--- config.mk ---
export PLATFORM = asap7
export DESIGN_NAME = alu_cmd_ctrl
export DESIGN_NICKNAME = d
export VERILOG_FILES = /design/src/rtl/alu_cmd_ctrl.sv
export SDC_FILE = /design/constraint.sdc
export NUM_CORES = 1
export LEC_CHECK = 0
export BUFFER_PORTS_ARGS = -buffer_cell BUFx2_ASAP7_75t_R
export CAP_MARGIN = 20
export CELL_PAD_IN_SITES_DETAIL_PLACEMENT = 1
export CELL_PAD_IN_SITES_GLOBAL_PLACEMENT = 1
export CORE_MARGIN = 1
export CORE_UTILIZATION = 45
export CORNER = BC
export CTS_BUF_LIST = BUFx4_ASAP7_75t_R
export DETAILED_ROUTE_END_ITERATION = 7
export PLACE_DENSITY = 0.92
export SETUP_SLACK_MARGIN = 15.0
export SLEW_MARGIN = 15
export SYNTH_ARGS = -nofsm -noshare
export SYNTH_HDL_FRONTEND = slang
export SYNTH_SLANG_ARGS = --single-unit
--- constraint.sdc ---
# times in ps, capacitances in fF
create_clock -name CLK -period 190 [get_ports CLK]
set_input_delay 19 -clock CLK [delete_from_list [all_inputs] [get_ports CLK]]
set_output_delay 19 -clock CLK [all_outputs]
set_load 10 [all_outputs]
--- src/rtl/alu_cmd_ctrl.sv ---
// ALU command controller: parses rx byte frames into one ALU operation
// and returns the double-width result as two tx bytes, LSB first.
module alu_cmd_ctrl #(
  parameter int DATA_WIDTH = 8,
  parameter int TIMEOUT    = 16
) (
  input  logic                    CLK,
  input  logic                    RST,
  input  logic [DATA_WIDTH-1:0]   rx_data,
  input  logic                    rx_valid,
  output logic                    busy,
  output logic [DATA_WIDTH-1:0]   alu_a,
  output logic [DATA_WIDTH-1:0]   alu_b,
  output logic [3:0]              alu_fun,
  output logic                    alu_en,
  output logic                    alu_clk_en,
  input  logic [2*DATA_WIDTH-1:0] alu_out,
  input  logic                    alu_valid,
  output logic [DATA_WIDTH-1:0]   tx_data,
  output logic                    tx_valid,
  input  logic                    tx_ready,
  output logic                    err
);

  localparam int DW = DATA_WIDTH;
  localparam int RW = 2 * DATA_WIDTH;
  localparam int CW = $clog2(TIMEOUT);

  localparam logic [DW-1:0] CMD_NEW = DW'(8'hCC);
  localparam logic [DW-1:0] CMD_OLD = DW'(8'hDD);
  localparam logic [CW-1:0] CNT_LAST = CW'(TIMEOUT - 1);

  typedef enum logic [2:0] {
    IDLE,
    GET_A,
    GET_B,
    GET_FUN,
    ALU_RUN,
    WAIT_RES,
    SEND_LO,
    SEND_HI
  } state_t;

  state_t        state_q, state_d;
  logic [DW-1:0] a_q, a_d;
  logic [DW-1:0] b_q, b_d;
  logic [3:0]    fun_q, fun_d;
  logic [RW-1:0] res_q, res_d;
  logic [CW-1:0] cnt_q, cnt_d;
  logic [DW-1:0] tx_data_q, tx_data_d;
  logic          tx_valid_q, tx_valid_d;
  logic          alu_en_q, alu_en_d;
  logic          clk_en_q, clk_en_d;
  logic          busy_q, busy_d;
  logic          err_q, err_d;

  always_comb begin
    state_d   = state_q;
    a_d       = a_q;
    b_d       = b_q;
    fun_d     = fun_q;
    res_d     = res_q;
    cnt_d     = cnt_q;
    tx_data_d = tx_data_q;
    err_d     = 1'b0;

    unique case (state_q)
      IDLE: begin
        if (rx_valid) begin
          unique case (1'b1)
            (rx_data == CMD_NEW): state_d = GET_A;
            (rx_data == CMD_OLD): state_d = GET_FUN;
            default:              state_d = IDLE;
          endcase
        end
      end
      GET_A: begin
        if (rx_valid) begin
          a_d     = rx_data;
          state_d = GET_B;
        end
      end
      GET_B: begin
        if (rx_valid) begin
          b_d     = rx_data;
          state_d = GET_FUN;
        end
      end
      GET_FUN: begin
        if (rx_valid) begin
          fun_d   = rx_data[3:0];
          state_d = ALU_RUN;
        end
      end
      ALU_RUN: begin
        cnt_d   = '0;
        state_d = WAIT_RES;
      end
      WAIT_RES: begin
        cnt_d = cnt_q + 1'b1;
        // a valid on the last counted cycle still beats the timeout
        if (alu_valid) begin
          res_d     = alu_out;
          tx_data_d = alu_out[DW-1:0];
          state_d   = SEND_LO;
        end else if (cnt_q == CNT_LAST) begin
          res_d     = '1;
          tx_data_d = '1;
          err_d     = 1'b1;
          state_d   = SEND_LO;
        end
      end
      SEND_LO: begin
        if (tx_ready) begin
          tx_data_d = res_q[RW-1:DW];
          state_d   = SEND_HI;
        end
      end
      SEND_HI: begin
        if (tx_ready) begin
          state_d = IDLE;
        end
      end
      default: state_d = IDLE;
    endcase

    alu_en_d   = (state_d == ALU_RUN);
    clk_en_d   = (state_d == ALU_RUN) || (state_d == WAIT_RES);
    tx_valid_d = (state_d == SEND_LO) || (state_d == SEND_HI);
    busy_d     = clk_en_d || tx_valid_d;
  end

  always_ff @(posedge CLK or negedge RST) begin
    if (!RST) begin
      state_q    <= IDLE;
      a_q        <= '0;
      b_q        <= '0;
      fun_q      <= '0;
      res_q      <= '0;
      cnt_q      <= '0;
      tx_data_q  <= '0;
      tx_valid_q <= 1'b0;
      alu_en_q   <= 1'b0;
      clk_en_q   <= 1'b0;
      busy_q     <= 1'b0;
      err_q      <= 1'b0;
    end else begin
      state_q    <= state_d;
      a_q        <= a_d;
      b_q        <= b_d;
      fun_q      <= fun_d;
      res_q      <= res_d;
      cnt_q      <= cnt_d;
      tx_data_q  <= tx_data_d;
      tx_valid_q <= tx_valid_d;
      alu_en_q   <= alu_en_d;
      clk_en_q   <= clk_en_d;
      busy_q     <= busy_d;
      err_q      <= err_d;
    end
  end

  assign busy       = busy_q;
  assign alu_a      = a_q;
  assign alu_b      = b_q;
  assign alu_fun    = fun_q;
  assign alu_en     = alu_en_q;
  assign alu_clk_en = clk_en_q;
  assign tx_data    = tx_data_q;
  assign tx_valid   = tx_valid_q;
  assign err        = err_q;

endmodule

--- asap7_excerpts/config.mk ---
# Excerpt of asap7/config.mk
# A value set with ?= is a default, which the design's own settings replace.
export DONT_USE_CELLS          = *x1p*_ASAP7* *xp*_ASAP7*
export DONT_USE_CELLS          += SDF* ICG*
export IO_PLACER_H             ?= M4
export IO_PLACER_V             ?= M5
export PLACE_DENSITY ?= 0.60
export MIN_ROUTING_LAYER       ?= M2
export MIN_CLK_ROUTING_LAYER   ?= M4
export MAX_ROUTING_LAYER       ?= M7
--- asap7_excerpts/tech.lef ---
# Excerpt of asap7/lef/asap7_tech_1x_201209.lef
LAYER M2
  TYPE ROUTING ;
  DIRECTION HORIZONTAL ;
  WIDTH 0.018 ;
  PITCH 0.045 0.036 ;
END M2
LAYER M3
  TYPE ROUTING ;
  DIRECTION VERTICAL ;
  PITCH 0.036 ;
  WIDTH 0.018 ;
END M3
LAYER M4
  TYPE ROUTING ;
  DIRECTION HORIZONTAL ;
  PITCH 0.048 ;
  WIDTH 0.024 ;
END M4
LAYER M5
  TYPE ROUTING ;
  DIRECTION VERTICAL ;
  PITCH 0.048 ;
  WIDTH 0.024 ;
END M5
LAYER M6
  TYPE ROUTING ;
  DIRECTION HORIZONTAL ;
  PITCH 0.064 ;
  WIDTH 0.032 ;
END M6
LAYER M7
  TYPE ROUTING ;
  DIRECTION VERTICAL ;
  PITCH 0.064 ;
  WIDTH 0.032 ;
  TYPE ROUTING ;
  DIRECTION VERTICAL ;
END M7
# Excerpt of asap7/lef/asap7sc7p5t_28_R_1x_220121a.lef
SITE asap7sc7p5t
  CLASS CORE ;
  SIZE 0.054 BY 0.270 ;
END asap7sc7p5t
--- asap7_excerpts/setRC.tcl ---
# Excerpt of asap7/setRC.tcl
# Resistance in kohm and capacitance in fF, per um of wire. Final timing uses extracted values instead.
set_layer_rc -layer M2 -resistance 4.62311E-02 -capacitance 1.84542E-01
set_layer_rc -layer M3 -resistance 3.63251E-02 -capacitance 1.53955E-01
set_layer_rc -layer M4 -resistance 2.03083E-02 -capacitance 1.89434E-01
set_layer_rc -layer M5 -resistance 1.93005E-02 -capacitance 1.71593E-01
set_layer_rc -layer M6 -resistance 1.18619E-02 -capacitance 1.76146E-01
set_layer_rc -layer M7 -resistance 1.25311E-02 -capacitance 1.47030E-01
set_wire_rc -signal -resistance 3.23151E-02 -capacitance 1.73323E-01
set_wire_rc -clock -resistance 5.13971E-02 -capacitance 1.44549E-01
--- asap7_excerpts/cells.lib ---
/* Parts of the Liberty data used for synthesis and timing (excerpt, values as in the source). It
   holds, for a selection of cell families, the type with the most total area after synthesis (run
   1). Some cells of the worst setup path after layout (run 1) are included. Delay tables are given
   for some arcs of that path. Units and nominal conditions, the same in each file, are given once.
   Other cells, attributes and tables are omitted. */
/* asap7/lib/NLDM/asap7sc7p5t_AO_RVT_FF_nldm_211120.lib.gz */
library (asap7sc7p5t_AO_RVT_FF_nldm_211120) {
  delay_model : table_lookup;
  capacitive_load_unit (1,ff);
  leakage_power_unit : "1pW";
  time_unit : "1ps";
  voltage_unit : "1V";
  input_threshold_pct_fall : 50;
  input_threshold_pct_rise : 50;
  nom_temperature : 0;
  nom_voltage : 0.77;
  output_threshold_pct_fall : 50;
  output_threshold_pct_rise : 50;
  slew_lower_threshold_pct_fall : 10;
  slew_lower_threshold_pct_rise : 10;
  slew_upper_threshold_pct_fall : 90;
  slew_upper_threshold_pct_rise : 90;
  operating_conditions (PVT_0P77V_0C) {
    process : 1;
    temperature : 0;
    voltage : 0.77;
  }
  cell (AO21x1_ASAP7_75t_R) {
    area : 0.08748;
    leakage_power () {
      value : 82.0151;
    }
    pin (Y) {
      direction : output;
      function : "(A1 * A2) + (B)";
      max_capacitance : 46.08;
    }
    pin (A1) {
      direction : input;
      capacitance : 0.620008;
    }
    pin (A2) {
      direction : input;
      capacitance : 0.634173;
    }
    pin (B) {
      direction : input;
      capacitance : 0.634463;
    }
  }
}
/* asap7/lib/NLDM/asap7sc7p5t_INVBUF_RVT_FF_nldm_220122.lib.gz */
library (asap7sc7p5t_INVBUF_RVT_FF_nldm_211120) {
  cell (INVx1_ASAP7_75t_R) {
    area : 0.04374;
    leakage_power () {
      value : 32.6162;
    }
    pin (Y) {
      direction : output;
      function : "!A";
      max_capacitance : 46.08;
    }
    pin (A) {
      direction : input;
      capacitance : 0.683716;
    }
  }
}
/* asap7/lib/NLDM/asap7sc7p5t_OA_RVT_FF_nldm_211120.lib.gz */
library (asap7sc7p5t_OA_RVT_FF_nldm_211120) {
  lu_table_template (delay_template_7x7_x1) {
    variable_1 : input_net_transition;
    variable_2 : total_output_net_capacitance;
  }
  cell (OA31x2_ASAP7_75t_R) {
    area : 0.2187;
    pin (Y) {
      direction : output;
      function : "(A1 * B1) + (A2 * B1) + (A3 * B1)";
      max_capacitance : 92.16;
      timing () {
        related_pin : "A3";
        timing_sense : positive_unate;
        timing_type : combinational;
        cell_rise (delay_template_7x7_x1) {
          index_1 ("5, 10, 20, 40, 80, 160, 320");
          index_2 ("1.44, 2.88, 5.76, 11.52, 23.04, 46.08, 92.16");
          values ( \
            "18.4112, 21.1719, 25.6701, 33.7745, 49.1873, 79.6632, 140.47", \
            "19.6394, 22.3431, 26.8892, 34.9914, 50.4238, 80.8895, 141.703", \
            "22.4587, 25.1474, 29.6834, 37.7863, 53.2123, 83.6895, 144.502", \
            "26.8276, 29.5638, 34.2378, 42.4194, 57.8266, 88.2905, 149.084", \
            "32.8139, 35.6547, 40.3114, 48.556, 64.0676, 94.7412, 155.465", \
            "41.1337, 44.2029, 49.0589, 57.3058, 72.8448, 103.516, 164.637", \
            "52.8685, 56.3086, 61.6793, 70.2997, 85.9016, 116.49, 177.548" \
          );
        }
      }
    }
    pin (A1) {
      direction : input;
      capacitance : 0.976859;
    }
    pin (A2) {
      direction : input;
      capacitance : 0.981166;
    }
    pin (A3) {
      direction : input;
      capacitance : 1.15869;
    }
    pin (B1) {
      direction : input;
      capacitance : 0.556164;
    }
  }
}
/* asap7/lib/NLDM/asap7sc7p5t_SIMPLE_RVT_FF_nldm_211120.lib.gz */
library (asap7sc7p5t_SIMPLE_RVT_FF_nldm_250407) {
  cell (NOR2x1_ASAP7_75t_R) {
    area : 0.08748;
    cell_leakage_power : 45.8729;
    leakage_power () {
      value : 45.8729;
    }
    pin (Y) {
      direction : output;
      function : "(!A * !B)";
      max_capacitance : 46.08;
    }
    pin (A) {
      direction : input;
      capacitance : 1.08944;
    }
    pin (B) {
      direction : input;
      capacitance : 1.10419;
    }
  }
}
/* asap7/lib/NLDM/asap7sc7p5t_SEQ_RVT_FF_nldm_220123.lib */
library (asap7sc7p5t_SEQ_RVT_FF_nldm_220123) {
  lu_table_template (delay_template_7x7) {
    variable_1 : input_net_transition;
    variable_2 : total_output_net_capacitance;
  }
  cell (DFFASRHQNx1_ASAP7_75t_R) {
    area : 0.37908;
    leakage_power () {
      value : 190.671;
    }
    pin (QN) {
      direction : output;
      function : "IQN";
      max_capacitance : 46.08;
      timing () {
        related_pin : "CLK";
        timing_sense : non_unate;
        timing_type : rising_edge;
        cell_fall (delay_template_7x7) {
          index_1 ("5, 10, 20, 40, 80, 160, 320");
          index_2 ("0.72, 1.44, 2.88, 5.76, 11.52, 23.04, 46.08");
          values ( \
            "36.5224, 40.4407, 46.7566, 56.3899, 71.9257, 99.6584, 153.253", \
            "38.0546, 41.9779, 48.2945, 57.9249, 73.4601, 101.169, 154.744", \
            "40.8568, 44.7739, 51.0991, 60.73, 76.2625, 103.966, 157.508", \
            "45.0069, 48.9207, 55.2367, 64.8754, 80.4174, 108.155, 161.747", \
            "50.5199, 54.4289, 60.7485, 70.3828, 85.9414, 113.695, 167.257", \
            "57.7569, 61.6462, 67.9493, 77.5765, 93.1119, 120.851, 174.49", \
            "66.8251, 70.6945, 76.9778, 86.5942, 102.135, 129.85, 183.41" \
          );
        }
      }
    }
    pin (CLK) {
      direction : input;
      capacitance : 0.503152;
    }
    pin (D) {
      direction : input;
      capacitance : 0.623429;
    }
    pin (RESETN) {
      direction : input;
      capacitance : 0.802909;
    }
    pin (SETN) {
      direction : input;
      capacitance : 1.16446;
    }
    ff (IQN,IQNN) {
      clear : "!SETN";
      clocked_on : "CLK";
      next_state : "!D";
      preset : "!RESETN";
    }
  }
}
=== Word level (Yosys, flattened, before mapping) ===
Cells that the tools add are included.

* Muxes and demuxes: 20
* Equality and inequality tests: 16
* Reductions and logical operators: 12
* Add/subtract/negate cells: 1

{| class="wikitable"
|+ Operator list
! kind !! number
|-
| $mux 16 || 2
|-
| $eq 3x3->1 const B || 8
|-
| $mux 3 || 8
|-
| $mux 8 || 3
|-
| $pmux 3 s8 || 1
|-
| $eq 8x8->1 const B || 2
|-
| $pmux 8 s2 || 1
|-
| $pmux 4 s2 || 1
|-
| $reduce_and 2->1 || 4
|-
| $eq 3x2->1 const B || 2
|-
| $reduce_bool 2->1 || 3
|-
| $add 4x1->4 const B || 1
|-
| $eq 4x4->1 const B || 1
|-
| $pmux 2 s2 || 1
|-
| $eq 3x1->1 const B || 1
|-
| $logic_not 3->1 || 1
|-
| $logic_or 1x1->1 || 3
|-
| $mux 1 || 3
|-
| $ne 3x3->1 const B || 1
|-
| $reduce_and 3->1 || 1
|-
| $ne 2x2->1 const B || 1
|}

* Register bits after elaboration: 56
* Logic and storage cells: 61
* Output and inout port bits: 33
* Input port bits: 29

=== Logic depth before layout (Yosys ltp) ===
Gate-level depths: netlist (run 1).

* Depth after elaboration: 7
* Depth in mapped cells: 7

=== Worst setup path after synthesis (run 1) ===
Ideal clock, no wire load.

* Path kind: register -> register
* Start point: register, netlist name busy
* End point: register tx_data_q[6] (netlist: tx_data[6])
* Stages on the path, launching flop included: 8
* Path buffers: 3
* Path slack: 20.3 ps
* Clock period less this slack: 169.7 ps
* Arrival time: 155.0 ps
* Required time: 175.3 ps
* Path through: DFFASRHQNx1 > BUFx6f > INVx6 > AND4x1 > BUFx6f > BUFx12f > OR4x1 > OA21x2

{| class="wikitable"
|+ RTL lines
! element !! line !! source
|-
| end signal, assigned || 154 || <nowiki>tx_data_q <= tx_data_d;</nowiki>
|-
| end, declared || 50 || <nowiki>logic [DW-1:0] tx_data_q, tx_data_d;</nowiki>
|}

=== Use of the excerpt's cells after synthesis (run 1) ===
{| class="wikitable"
|+ Cells by type
! cell type !! number !! area of all instances (µm²)
|-
| DFFASRHQNx1 || 47 || 17.817
|-
| INVx1 || 56 || 2.449
|-
| AO21x1 || 23 || 2.012
|-
| NOR2x1 || 20 || 1.750
|-
| OA31x2 || 8 || 1.750
|-
| other types (28) || 98 || 10.862
|-
| all cells || 252 || 36.640
|}

=== Worst setup path after layout (run 1), arc by arc ===
Extracted parasitics: loads include the wires, and delays are computed at the effective capacitance, not at the whole load.

* Path kind: register -> register
* Clock arrival at the launching flip-flop: 44.0 ps

{| class="wikitable"
|+ Arc by arc
! cell type !! pins !! edges !! input wire delay (ps) !! input slew (ps) !! output load (fF) !! arc delay (ps)
|-
| DFFASRHQNx1 || CLK to QN || rise to fall || 0.0 || 22.6 || 1.53 || 45.6
|-
| BUFx6f || A to Y || fall to fall || 0.1 || 19.6 || 18.59 || 20.9
|-
| INVx6 || A to Y || fall to rise || 5.0 || 26.6 || 5.81 || 10.4
|-
| AND3x2 || C to Y || rise to rise || 0.3 || 13.1 || 10.76 || 36.5
|-
| OA31x2 || A3 to Y || rise to rise || 1.0 || 39.7 || 0.95 || 25.8
|-
| OA21x2 || A2 to Y || rise to rise || 0.1 || 9.0 || 0.72 || 15.1
|}

* Arrival time: 205.0 ps
* Required time: 220.5 ps
* Path slack: 15.5 ps

==> summary.md, run 1 <==
| Metric | Value |
|---|---|
| Status | `finished, violations left` |
| Violated checks | `negative hold slack` |
| Yosys cell types | `33` |
| FP Rows | `33` |
| Share of cells above drive strength 1 | `0.3840` |
| Setup crit end kind | `flip-flop` |
| RSZ-0062 raised after global routing | `yes` |
| Post-route ant nets | `0` |
| Crit Path Max Fanout | `19` |
| Worst Slack Setup Final | `about 15 ps` |
| Die W | `roughly 11 µm` |
| Final instance area | `around 47 µm²` |
| Top-count cell post-synth | `INVx1` |
| Slew margin rel. | `0.5092` |
| Port Buffers | `61` |
| Post-route DRC | `0` |
| Setup Crit Path Kind | `reg -> reg` |
| Sw frac | `0.4865` |
| Number of clock sinks | `47` |
| Vias in the first global route | `about 2900` |
| Top cells by area, synth | `DFFASRHQNx1 49%, INVx1 6.7%, AO21x1 5.5%` |
| Reg2Reg Depth | `5` |
| Root buf cell | `BUFx4` |
| Starting Density | `0.4588` |
| Max-Cap Viols | `0` |
| CTS tree | `built` |
| Peak supply drop | `roughly 0.0096 V` |
| Share of the synthesized area in the top cell type | `0.4863` |
| Part of the power in registers | `0.318` |
| Final hold violation count | `2` |
| Final RePlAce weighted congestion | `roughly 0.53` |
| CTS Buf Count | `5` |
| Largest net degree at the start of global routing | `48` |
| I/O Pins | `a little over 60` |
| Syn Inst Count | `approximately 250` |
| Via count | `roughly 2800` |
| Setup Viol. Count Final | `0` |
| Antenna diodes | `0` |
| Net switching power | `1079 µW` |
| Longest Clk Path Bufs | `2` |
| Fin nets | `between 400 and 500` |
| Vias per std cell | `6.183` |
| Synthesized area per cell | `around 0.15 µm²` |
| Die height | `~11 µm` |
| Worst hold margin | `-3.253 ps` |
| WL/cell | `approximately 1.9 µm` |
| Fmax | `5.730 GHz` |
| Worst-Margin Slew | `157.0 ps` |
| Post-synthesis sequential area ratio | `0.4863` |
| Flops & latches, synth | `between 40 and 50` |
| Post-synthesis cell area | `around 37 µm²` |
| Iteration count of the initial detailed-routing pass | `6` |
| Placed cell area | `about 44 µm²` |
| Core Region | `around 80 µm²` |
| Predominant post-synthesis flop cell | `DFFASRHQNx1` |
| Fraction of registers with async set/reset | `1.000` |
| Clk pwr share | `0.094` |
| PwrDens | `approximately 47000 nW/µm²` |
| Setup Skew | `approximately 3.3 ps` |
| Warnings, synthesis | `1` |
| First-pass GRT wire length | `around 1400 µm` |
| H-tree Lvls | `2` |
| Comb pwr share | `0.588` |
| CP Launch Type | `flip-flop` |
| First DRT Iteration DRCs | `50` |
| Worst path arrival time | `just over 200 ps` |
| Leakage power | `0.02189 µW` |
| Tcrit/Tclk final | `0.9185` |
| Post-synth top cells | `56 x INVx1, 47 x DFFASRHQNx1, 23 x AO21x1, 20 x NOR2x1, 17 x OR4x1` |
| Leading area contributor after synthesis | `DFFASRHQNx1` |
| Max-slew violations | `0` |
| Layout area overhead | `28.45%` |
| P_int | `roughly 1100 µW` |
| Reg clk slew, reported paths | `about 23 ps` |
| GRT overflow | `0` |
| Clock latency on the worst-skew pair | `roughly 44 ps` |
| Placed Cells | `416` |
| Hold WC Path Type | `in -> async` |
| Total Wirelength | `roughly 850 µm` |
| Final min period | `174.5 ps` |
| Final setup TNS | `0 ps` |
| Final Non-Filler Cells | `454` |
| CP required | `between 200 and 250 ps` |
| Dpl hpwl | `576.1 µm` |
| GRT Overall Usage | `0.08901` |
| Place WS | `about 9.6 ps` |
| DIE AREA | `around 120 µm²` |
[per-layer routing]
metal,GRT usage,routed length (µm),up-vias
M1,-,-,1044
M2,0.1721,264,1520
M3,0.2009,455,188
M4,0.02004,77,55
M5,0.03891,54,0
M6,0,0,0
M7,0,0,-
[worst max-delay path, cell delays in order, from the launching register on]
cell         delay (ps)
DFFASRHQNx1          46
BUFx6f               21
INVx6                10
AND3x2               37
OA31x2               26
OA21x2               15
[cell usage in the layout (no fill, tap or decap), types with 2 or more instances in the layout]
master,Yosys,layout
OR4x1,17,17
NAND2x1,5,5
INVx5,0,2
BUFx4,0,5
OR3x2,1,2
OAI21x1,3,3
OAI22x1,2,2
INVx3,2,3
AOI22x1,8,8
AO21x1,23,23
INVx1,56,56
TIEHIx1,1,47
DFFASRHQNx1,47,47
AND4x1,7,5
BUFx3,5,11
BUFx2,4,87
OR2x2,3,2
OR3x1,3,2
AND4x2,0,2
NOR2x1,20,20
AND2x2,5,5
OA21x2,13,13
OA31x2,8,8
[sequential cells by signal, indices dropped and copies added (netlist names), 2 cells and up]
register  cells
tx_data       8
state_q       2
cnt_q         4
res_q         8
alu_fun       4
alu_b         8
alu_a         8
[through the flow]
stage / util / power (µW)
finish: 0.5893 / 2217
global route: 0.5893 / 2287
global placement: 0.5495 / 1941
CTS: 0.5851 / 2193
floorplan: - / 1770
detailed placement: 0.5495 / 1963
[what timing repair did]
item	CTS	global route
pin swaps	0	2
endpoints found under the hold margin	26	1
gates resized for setup	4	1
setup buffers	2	2
hold buffers	25	1
endpoints found under the setup margin	18	17
[path summary, 6_finish.rpt]
check / startpoint / to / slack [ps]
setup / recovery: busy / tx_data[1] / 15
hold / removal: RST / alu_a[1] / -3
setup reg to reg: busy / tx_data[1] / 15
hold reg to reg: res_q[8] / res_q[8] / 39
max in group asynchronous: RST / res_q[15] / 156
min in group CLK: rx_data[1] / alu_b[1] / 0.4
[logic make-up (layout without fill, tap and decap cells)]
| kind of cell | count (synthesis) | in the layout | share of synthesized area |
|---|---|---|---|
| and+or+nand+nor | 67 | 67 | 0.1838 |
| DFF | 47 | 47 | 0.4863 |
| other | 1 | 47 | 0.001194 |
| AOI/OAI and AO/OA | 60 | 60 | 0.1986 |
| buffers and inverters | 76 | 166 | 0.1257 |
| xor gates and xnor gates | 1 | 1 | 0.004377 |
[power by group through the flow]
stage | registers, µW | clock network (µW) | logic (µW)
global route | 715 | 222 | 1350
global placement | 719 | 0 | 1220
CTS | 706 | 211 | 1280
detailed placement | 724 | 0 | 1240
finish | 705 | 209 | 1300
floorplan | 705 | 0 | 1060
[final cells by class]
class                   instances  area, µm²
fillers                       611      32.81
flip-flops and latches         47      17.82
multi-input cells             128      14.32
repair buffers                 99      7.450
inverters                      59      2.712
tie cells                      47      2.056
well taps                      66      1.925
clock buffers                   5     0.5103
clock inverters                 3     0.2770
Note: power is estimated with default switching activity, not from simulation.
==> run 2: changes to the inputs <==
--- a/config.mk
+++ b/config.mk
@@ -10,12 +10,13 @@
 export CELL_PAD_IN_SITES_DETAIL_PLACEMENT = 1
 export CELL_PAD_IN_SITES_GLOBAL_PLACEMENT = 1
 export CORE_MARGIN = 1
-export CORE_UTILIZATION = 45
+export CORE_UTILIZATION = 48
 export CORNER = BC
 export CTS_BUF_LIST = BUFx4_ASAP7_75t_R
 export DETAILED_ROUTE_END_ITERATION = 7
-export PLACE_DENSITY = 0.92
+export PLACE_DENSITY = 0.95
 export SETUP_SLACK_MARGIN = 15.0
+export SKIP_CTS_REPAIR_TIMING = 1
 export SLEW_MARGIN = 15
 export SYNTH_ARGS = -nofsm -noshare
 export SYNTH_HDL_FRONTEND = slang
==> constraint.sdc (replaced) <==
# times in ps, capacitances in fF
create_clock -name CLK -period 215 [get_ports CLK]
set_input_delay 21.5 -clock CLK [delete_from_list [all_inputs] [get_ports CLK]]
set_output_delay 21.5 -clock CLK [all_outputs]
set_load 10 [all_outputs]
==> run 2 against run 1 <==
Final cell count shrank 3.5%; the run now ends clean; critical path depth shrank 1; via count fell by 5.5%; sequential share of layout area is 1.1 points higher; design area is 2.9% lower; register-to-register slack better by 9 ps; clock skew is 0.26 ps lower.
==> summary.md, run 2 (synthesized netlist as in run 1, its figures left out) <==
| Metric | Value |
|---|---|
| Status | `completed` |
| Antenna diodes | `0 (unchanged)` |
| Post-route DRC | `0 (unchanged)` |
| Setup Skew | `3.003 ps (-0.2583 ps)` |
| Setup Crit Path Kind | `reg -> reg` |
| Layout fillers | `592 (-3.1%)` |
| Setup Viol. Count Final | `0 (unchanged)` |
| GRT overflow | `0 (unchanged)` |
| DIE AREA | `115.3 µm² (-5.1%)` |
| Max-Cap Viols | `0 (unchanged)` |
| I/O Pins | `62 (unchanged)` |
| Most frequent cells in the layout | `78 x BUFx2, 56 x INVx1, 47 x DFFASRHQNx1, 47 x TIEHIx1, 23 x AO21x1` |
| Post-Route Utilization | `0.6081 (+0.01885)` |
| FP Rows | `32 (-3.0%)` |
| Peak supply drop | `0.008771 V (-8.7%)` |
| Vias in the first global route | `2596 (-11%)` |
| GRT Overall Usage | `0.08184 (-0.007171)` |
| RSZ-0062 raised after global routing | `no` |
| Vias per std cell | `6.059 (-2.0%)` |
| First DRT Iteration DRCs | `57 (+14%)` |
| Final min period | `190.5 ps (+15.98 ps)` |
| CP Launch Type | `flip-flop` |
| Via count | `2654 (-5.5%)` |
| WL/cell | `1.721 µm (-8.3%)` |
| Die W | `10.74 µm (-2.6%)` |
| Largest net degree at the start of global routing | `48 (unchanged)` |
| RR Startpoint | `state_q[0]` |
| Setup crit end kind | `flip-flop` |
| Hold Startpoint | `alu_out[8]` |
| Longest Clk Path Bufs | `2 (unchanged)` |
| H-tree Lvls | `2 (unchanged)` |
| Leakage power | `0.02062 µW (-5.8%)` |
| Final hold violation count | `0 (-2)` |
| Iteration count of the initial detailed-routing pass | `4 (-2)` |
| Final RePlAce weighted congestion | `0.5176 (-1.9%)` |
| Die height | `10.74 µm (-2.6%)` |
| Fmax | `5.250 GHz (-8.4%)` |
| Crit Path Max Fanout | `13 (-6)` |
| Clock latency on the worst-skew pair | `43 ps (about the same)` |
| CTS Buf Count | `5 (unchanged)` |
| Slew margin rel. | `0.5218 (+0.01260)` |
| Worst path arrival time | `230 ps (+25 ps)` |
| Starting Density | `0.4878 (+0.02903)` |
| Post-route ant nets | `0 (unchanged)` |
| Layout area overhead | `24.67%` |
| Port Buffers | `61 (unchanged)` |
| First-pass GRT wire length | `1209 µm (-13%)` |
| Fin nets | `402 (-3.4%)` |
| CTS tree | `built` |
| Reg clk slew, reported paths | `21 ps (-2 ps)` |
| Core Region | `75.12 µm² (-6.0%)` |
| Max-slew violations | `0 (unchanged)` |
| Worst hold margin | `0.009815 ps (+3.263 ps)` |
| Final setup TNS | `0 ps (unchanged)` |
| Dpl hpwl | `556 µm (-3.5%)` |
| Root buf cell | `BUFx4` |
| Commonest non-fill, non-tap cell in the layout | `BUFx2` |
| Final Total Pwr | `1905 µW (-14%)` |
| Number of clock sinks | `47 (unchanged)` |
| PwrDens | `41700 nW/µm² (-11%)` |
| CP required | `254 ps (+34 ps)` |
| Hold WC Path Type | `in -> reg` |
| Worst-Margin Slew | `153.0 ps (-4.032 ps)` |
| Tcrit/Tclk final | `0.8860 (-0.03248)` |
| Flop2flop setup slack | `25 ps (+9 ps)` |
| Share of cells above drive strength 1 | `0.3503 (-0.03375)` |
| Crit path launch | `state_q[0]` |
| Total Wirelength | `754 µm (-12%)` |
## run 2: path summary, 6_finish.rpt
kind,end,depth (start not counted)
worst max-delay path,tx_data[6],4
worst min-delay path,res_q[8],4
worst max register to register,tx_data[6],4
worst min register to register,res_q[11],1
max in group asynchronous,cnt_q[2],1
min in group asynchronous,alu_a[1],1
## run 2: per-layer routing
metal / vias to the layer above / wire (µm) / share of wire / global-route usage
M1: 1016 / - / - / -
M2: 1423 / 258 / 0.34 / 0.1780
M3: 167 / 383 / 0.51 / 0.1653
M4: 48 / 68 / 0.090 / 0.02511
M5: 0 / 43 / 0.057 / 0.03392
M6: 0 / 0 / 0 / 0
M7: - / 0 / 0 / 0
## run 2: cell type report
type	instances	area, µm²	area share
clock buffer	6	0.6124	0.01341
clock inverter	2	0.1458	0.003192
inverter	59	2.712	0.05937
multi-input combinational	128	14.17	0.3102
sequential	47	17.82	0.3900
tap	64	1.866	0.04086
tie	47	2.056	0.04500
timing repair buffer	85	6.299	0.1379
## run 2: critical path: stages, from the launching register on
cell,delay [ps]
DFFASRHQNx1,46
INVx1,35
AND4x1,55
NOR3x2,27
OA21x2,21
## run 2: metrics by stage
step                cell area, µm²  cells  worst slack, ps
finish                       45.68    438            24.51
floorplan                    38.65    298            45.33
detailed placement           43.68    413            31.41
CTS                          44.44    421            25.71
global placement             43.68    413            35.61
global route                 45.68    438            16.55
## run 2: report_power, final
part	total [µW]	switching, µW	internal [µW]	leakage (µW)
clock	178	106	72.0	0.000554
sequential	641	114	527	0.00552
combinational	1090	702	384	0.0146
==> run 3: changes to the inputs <==
--- a/config.mk
+++ b/config.mk
@@ -7,13 +7,12 @@
 export LEC_CHECK = 0
 export BUFFER_PORTS_ARGS = -buffer_cell BUFx2_ASAP7_75t_R
 export CAP_MARGIN = 20
-export CELL_PAD_IN_SITES_DETAIL_PLACEMENT = 1
-export CELL_PAD_IN_SITES_GLOBAL_PLACEMENT = 1
 export CORE_MARGIN = 1
-export CORE_UTILIZATION = 48
+export CORE_UTILIZATION = 61
 export CORNER = BC
 export CTS_BUF_LIST = BUFx4_ASAP7_75t_R
 export DETAILED_ROUTE_END_ITERATION = 7
+export MAX_ROUTING_LAYER = M5
 export PLACE_DENSITY = 0.95
 export SETUP_SLACK_MARGIN = 15.0
 export SKIP_CTS_REPAIR_TIMING = 1
@@ -21,3 +20,4 @@
 export SYNTH_ARGS = -nofsm -noshare
 export SYNTH_HDL_FRONTEND = slang
 export SYNTH_SLANG_ARGS = --single-unit
+export TNS_END_PERCENT = 1
==> run 3 against run 2 <==
The flow now finishes with violations (negative hold slack); sequential share of layout area grew 0.26 points; setup slack gained 0.91 ps; critical path depth did not move; final cell count fell by 2.1%; design area down 0.67%; register-to-register slack barely moved; sequential power fell by 1%; non-clock buffer count did not move; via count rose by 0.30%; count of clock-buffer cells in the layout shrank 1; largest cell class unchanged; largest power group unchanged; highest routed layer unchanged.
==> summary.md, run 3 (synthesized netlist as in run 1, its figures left out) <==
| Metric | Value |
|---|---|
| Clock latency on the worst-skew pair | `42 ps (about the same)` |
| Setup Skew | `2.748 ps (-0.2552 ps)` |
| Port Buffers | `61 (unchanged)` |
| GRT Overall Usage | `0.1125 (+0.03066)` |
| Longest Clk Path Bufs | `2 (unchanged)` |
| Commonest non-fill, non-tap cell in the layout | `BUFx2` |
| Max-slew violations | `0 (unchanged)` |
| Max-Cap Viols | `0 (unchanged)` |
| Number of clock sinks | `47 (unchanged)` |
| Setup Crit Path Kind | `reg -> reg` |
| CP Cell Sequence | `INVx1 -> AND4x1 -> NOR3x2 -> OA21x2` |
| Via count | `2662 (+0.30%)` |
| Starting Density | `0.6276 (+0.1399)` |
| Final hold violation count | `4 (+4)` |
| First DRT Iteration DRCs | `55 (-3.5%)` |
| Hold WC Path Type | `in -> async` |
| Final Total Pwr | `1884 µW (-1.1%)` |
| Antenna diodes | `0 (unchanged)` |
| CP Launch Type | `flip-flop` |
| Part of the power in registers | `0.337 (about the same)` |
| Vias in the first global route | `2385 (-8.1%)` |
| Leakage power | `0.02059 µW (-0.18%)` |
| CTS Buf Count | `5 (unchanged)` |
| Die height | `9.750 µm (-9.2%)` |
| Comb pwr share | `0.580 (+0.010)` |
| PwrDens | `41530 nW/µm² (-0.41%)` |
| Layout fillers | `264 (-55%)` |
| Fmax | `5.275 GHz (+0.48%)` |
| Fin nets | `402 (unchanged)` |
| Slew margin rel. | `0.4918 (-0.03007)` |
| Worst hold margin | `-0.8703 ps (-0.8801 ps)` |
| Placed cell area | `43.36 µm² (-0.73%)` |
| First-pass GRT wire length | `1092 µm (-9.7%)` |
| RSZ-0062 raised after global routing | `no` |
| Place WS | `20.38 ps (-11.03 ps)` |
| Tcrit/Tclk final | `0.8818 (-0.004249)` |
| Peak supply drop | `0.008961 V (+2.2%)` |
| Clk pwr share | `0.084 (-0.009)` |
| I/O Pins | `62 (unchanged)` |
| Final setup TNS | `0 ps (unchanged)` |
| Die W | `9.750 µm (-9.2%)` |
| Setup crit end kind | `flip-flop` |
| Most frequent cells in the layout | `78 x BUFx2, 56 x INVx1, 47 x DFFASRHQNx1, 47 x TIEHIx1, 23 x AO21x1` |
| Setup Viol. Count Final | `0 (unchanged)` |
| P_int | `973.0 µW (-0.96%)` |
| Delay-heaviest family, CP | `simple AND/OR/NAND/NOR gates` |
| Dpl hpwl | `515 µm (-7.4%)` |
| Worst path arrival time | `229 ps (about the same)` |
| Core Region | `58.38 µm² (-22%)` |
| Post-route ant nets | `0 (unchanged)` |
| Vias per std cell | `6.205 (+2.4%)` |
| Largest stage delay, worst path | `55 ps (about the same)` |
| Iteration count of the initial detailed-routing pass | `4 (unchanged)` |
| Layout area overhead | `23.83%` |
| FP Rows | `28 (-13%)` |
| Sw frac | `0.4836 (-0.0006335)` |
| WL/cell | `1.587 µm (-7.8%)` |
| CTS tree | `built` |
| Crit Path Max Fanout | `13 (unchanged)` |
| Post-route DRC | `0 (unchanged)` |
| Status | `finished, violations left` |
| Share of cells above drive strength 1 | `0.3485 (-0.001742)` |
| Worst Slack Setup Final | `25.42 ps (+0.9135 ps)` |
| Root buf cell | `BUFx4` |
| Violated checks | `negative hold slack` |
| Reg clk slew, reported paths | `19 ps (-2 ps)` |
| Largest net degree at the start of global routing | `48 (unchanged)` |
| DIE AREA | `95.06 µm² (-18%)` |
| Total Wirelength | `681 µm (-9.7%)` |
| Final min period | `189.6 ps (-0.9135 ps)` |
| Worst-Margin Slew | `162.6 ps (+9.623 ps)` |
| Net switching power | `911.2 µW (-1.2%)` |
| Crit path buf inv count | `1 (unchanged)` |
| Final instance area | `45.37 µm² (-0.67%)` |
| Final RePlAce weighted congestion | `0.5532 (+6.9%)` |
| H-tree Lvls | `2 (unchanged)` |
| CP required | `254 ps (about the same)` |
| GRT overflow | `0 (unchanged)` |
| Critical-path top delay cell | `AND4x1` |
run 3: cell count changes in the layout (fill, tap and decap cells not counted), sizes merged:
cell,before,now
BUF,91,90
run 3: per-stage QoR:
stage,std cells,utilization
after CTS,411,0.7535
after global placement,404,0.7428
after detailed placement,404,0.7428
final,429,0.7772
after global routing,429,0.7772
after floorplan,298,-
run 3: cell type report:
| type | count | area (µm²) | area share |
|---|---|---|---|
| clock buffers | 5 | 0.5103 | 0.01125 |
| inverters | 59 | 2.712 | 0.05977 |
| multi-input cells | 128 | 14.17 | 0.3123 |
| tie cells | 47 | 2.056 | 0.04531 |
| repair buffers | 85 | 6.357 | 0.1401 |
| well taps | 56 | 1.633 | 0.03599 |
| flip-flops and latches | 47 | 17.82 | 0.3927 |
| clock inverters | 2 | 0.1166 | 0.002571 |
run 3: path summary, 6_finish.rpt:
| kind | startpoint | end | slack [ps] | depth (start not counted) |
|---|---|---|---|---|
| setup / recovery | state_q[0] | tx_data[6] | 25 | 4 |
| hold / removal | RST | res_q[13] | -0.9 | 1 |
| setup reg to reg | state_q[0] | tx_data[6] | 25 | 4 |
| hold reg to reg | cnt_q[3] | cnt_q[3] | 38 | 1 |
| max in group asynchronous | RST | tx_data[6] | 175 | 1 |
| min in group CLK | alu_out[8] | res_q[8] | 1 | 4 |
run 3: power by group through the flow:
stage	Combinational, µW	Sequential [µW]	Clock, µW
2_1_floorplan	941	623	0
3_3_place_gp	1050	652	0
3_5_place_dp	1060	656	0
4_1_cts	1060	647	158
5_1_grt	1130	642	167
6_report	1090	634	158
run 3: routing by layer:
layer	vias to the layer above	track usage	wire, µm
M5	0	0.04266	41
M3	186	0.1680	351
M7	-	-	0
M1	1015	-	-
M4	48	0.02320	67
M6	0	-	0
M2	1413	0.1912	219
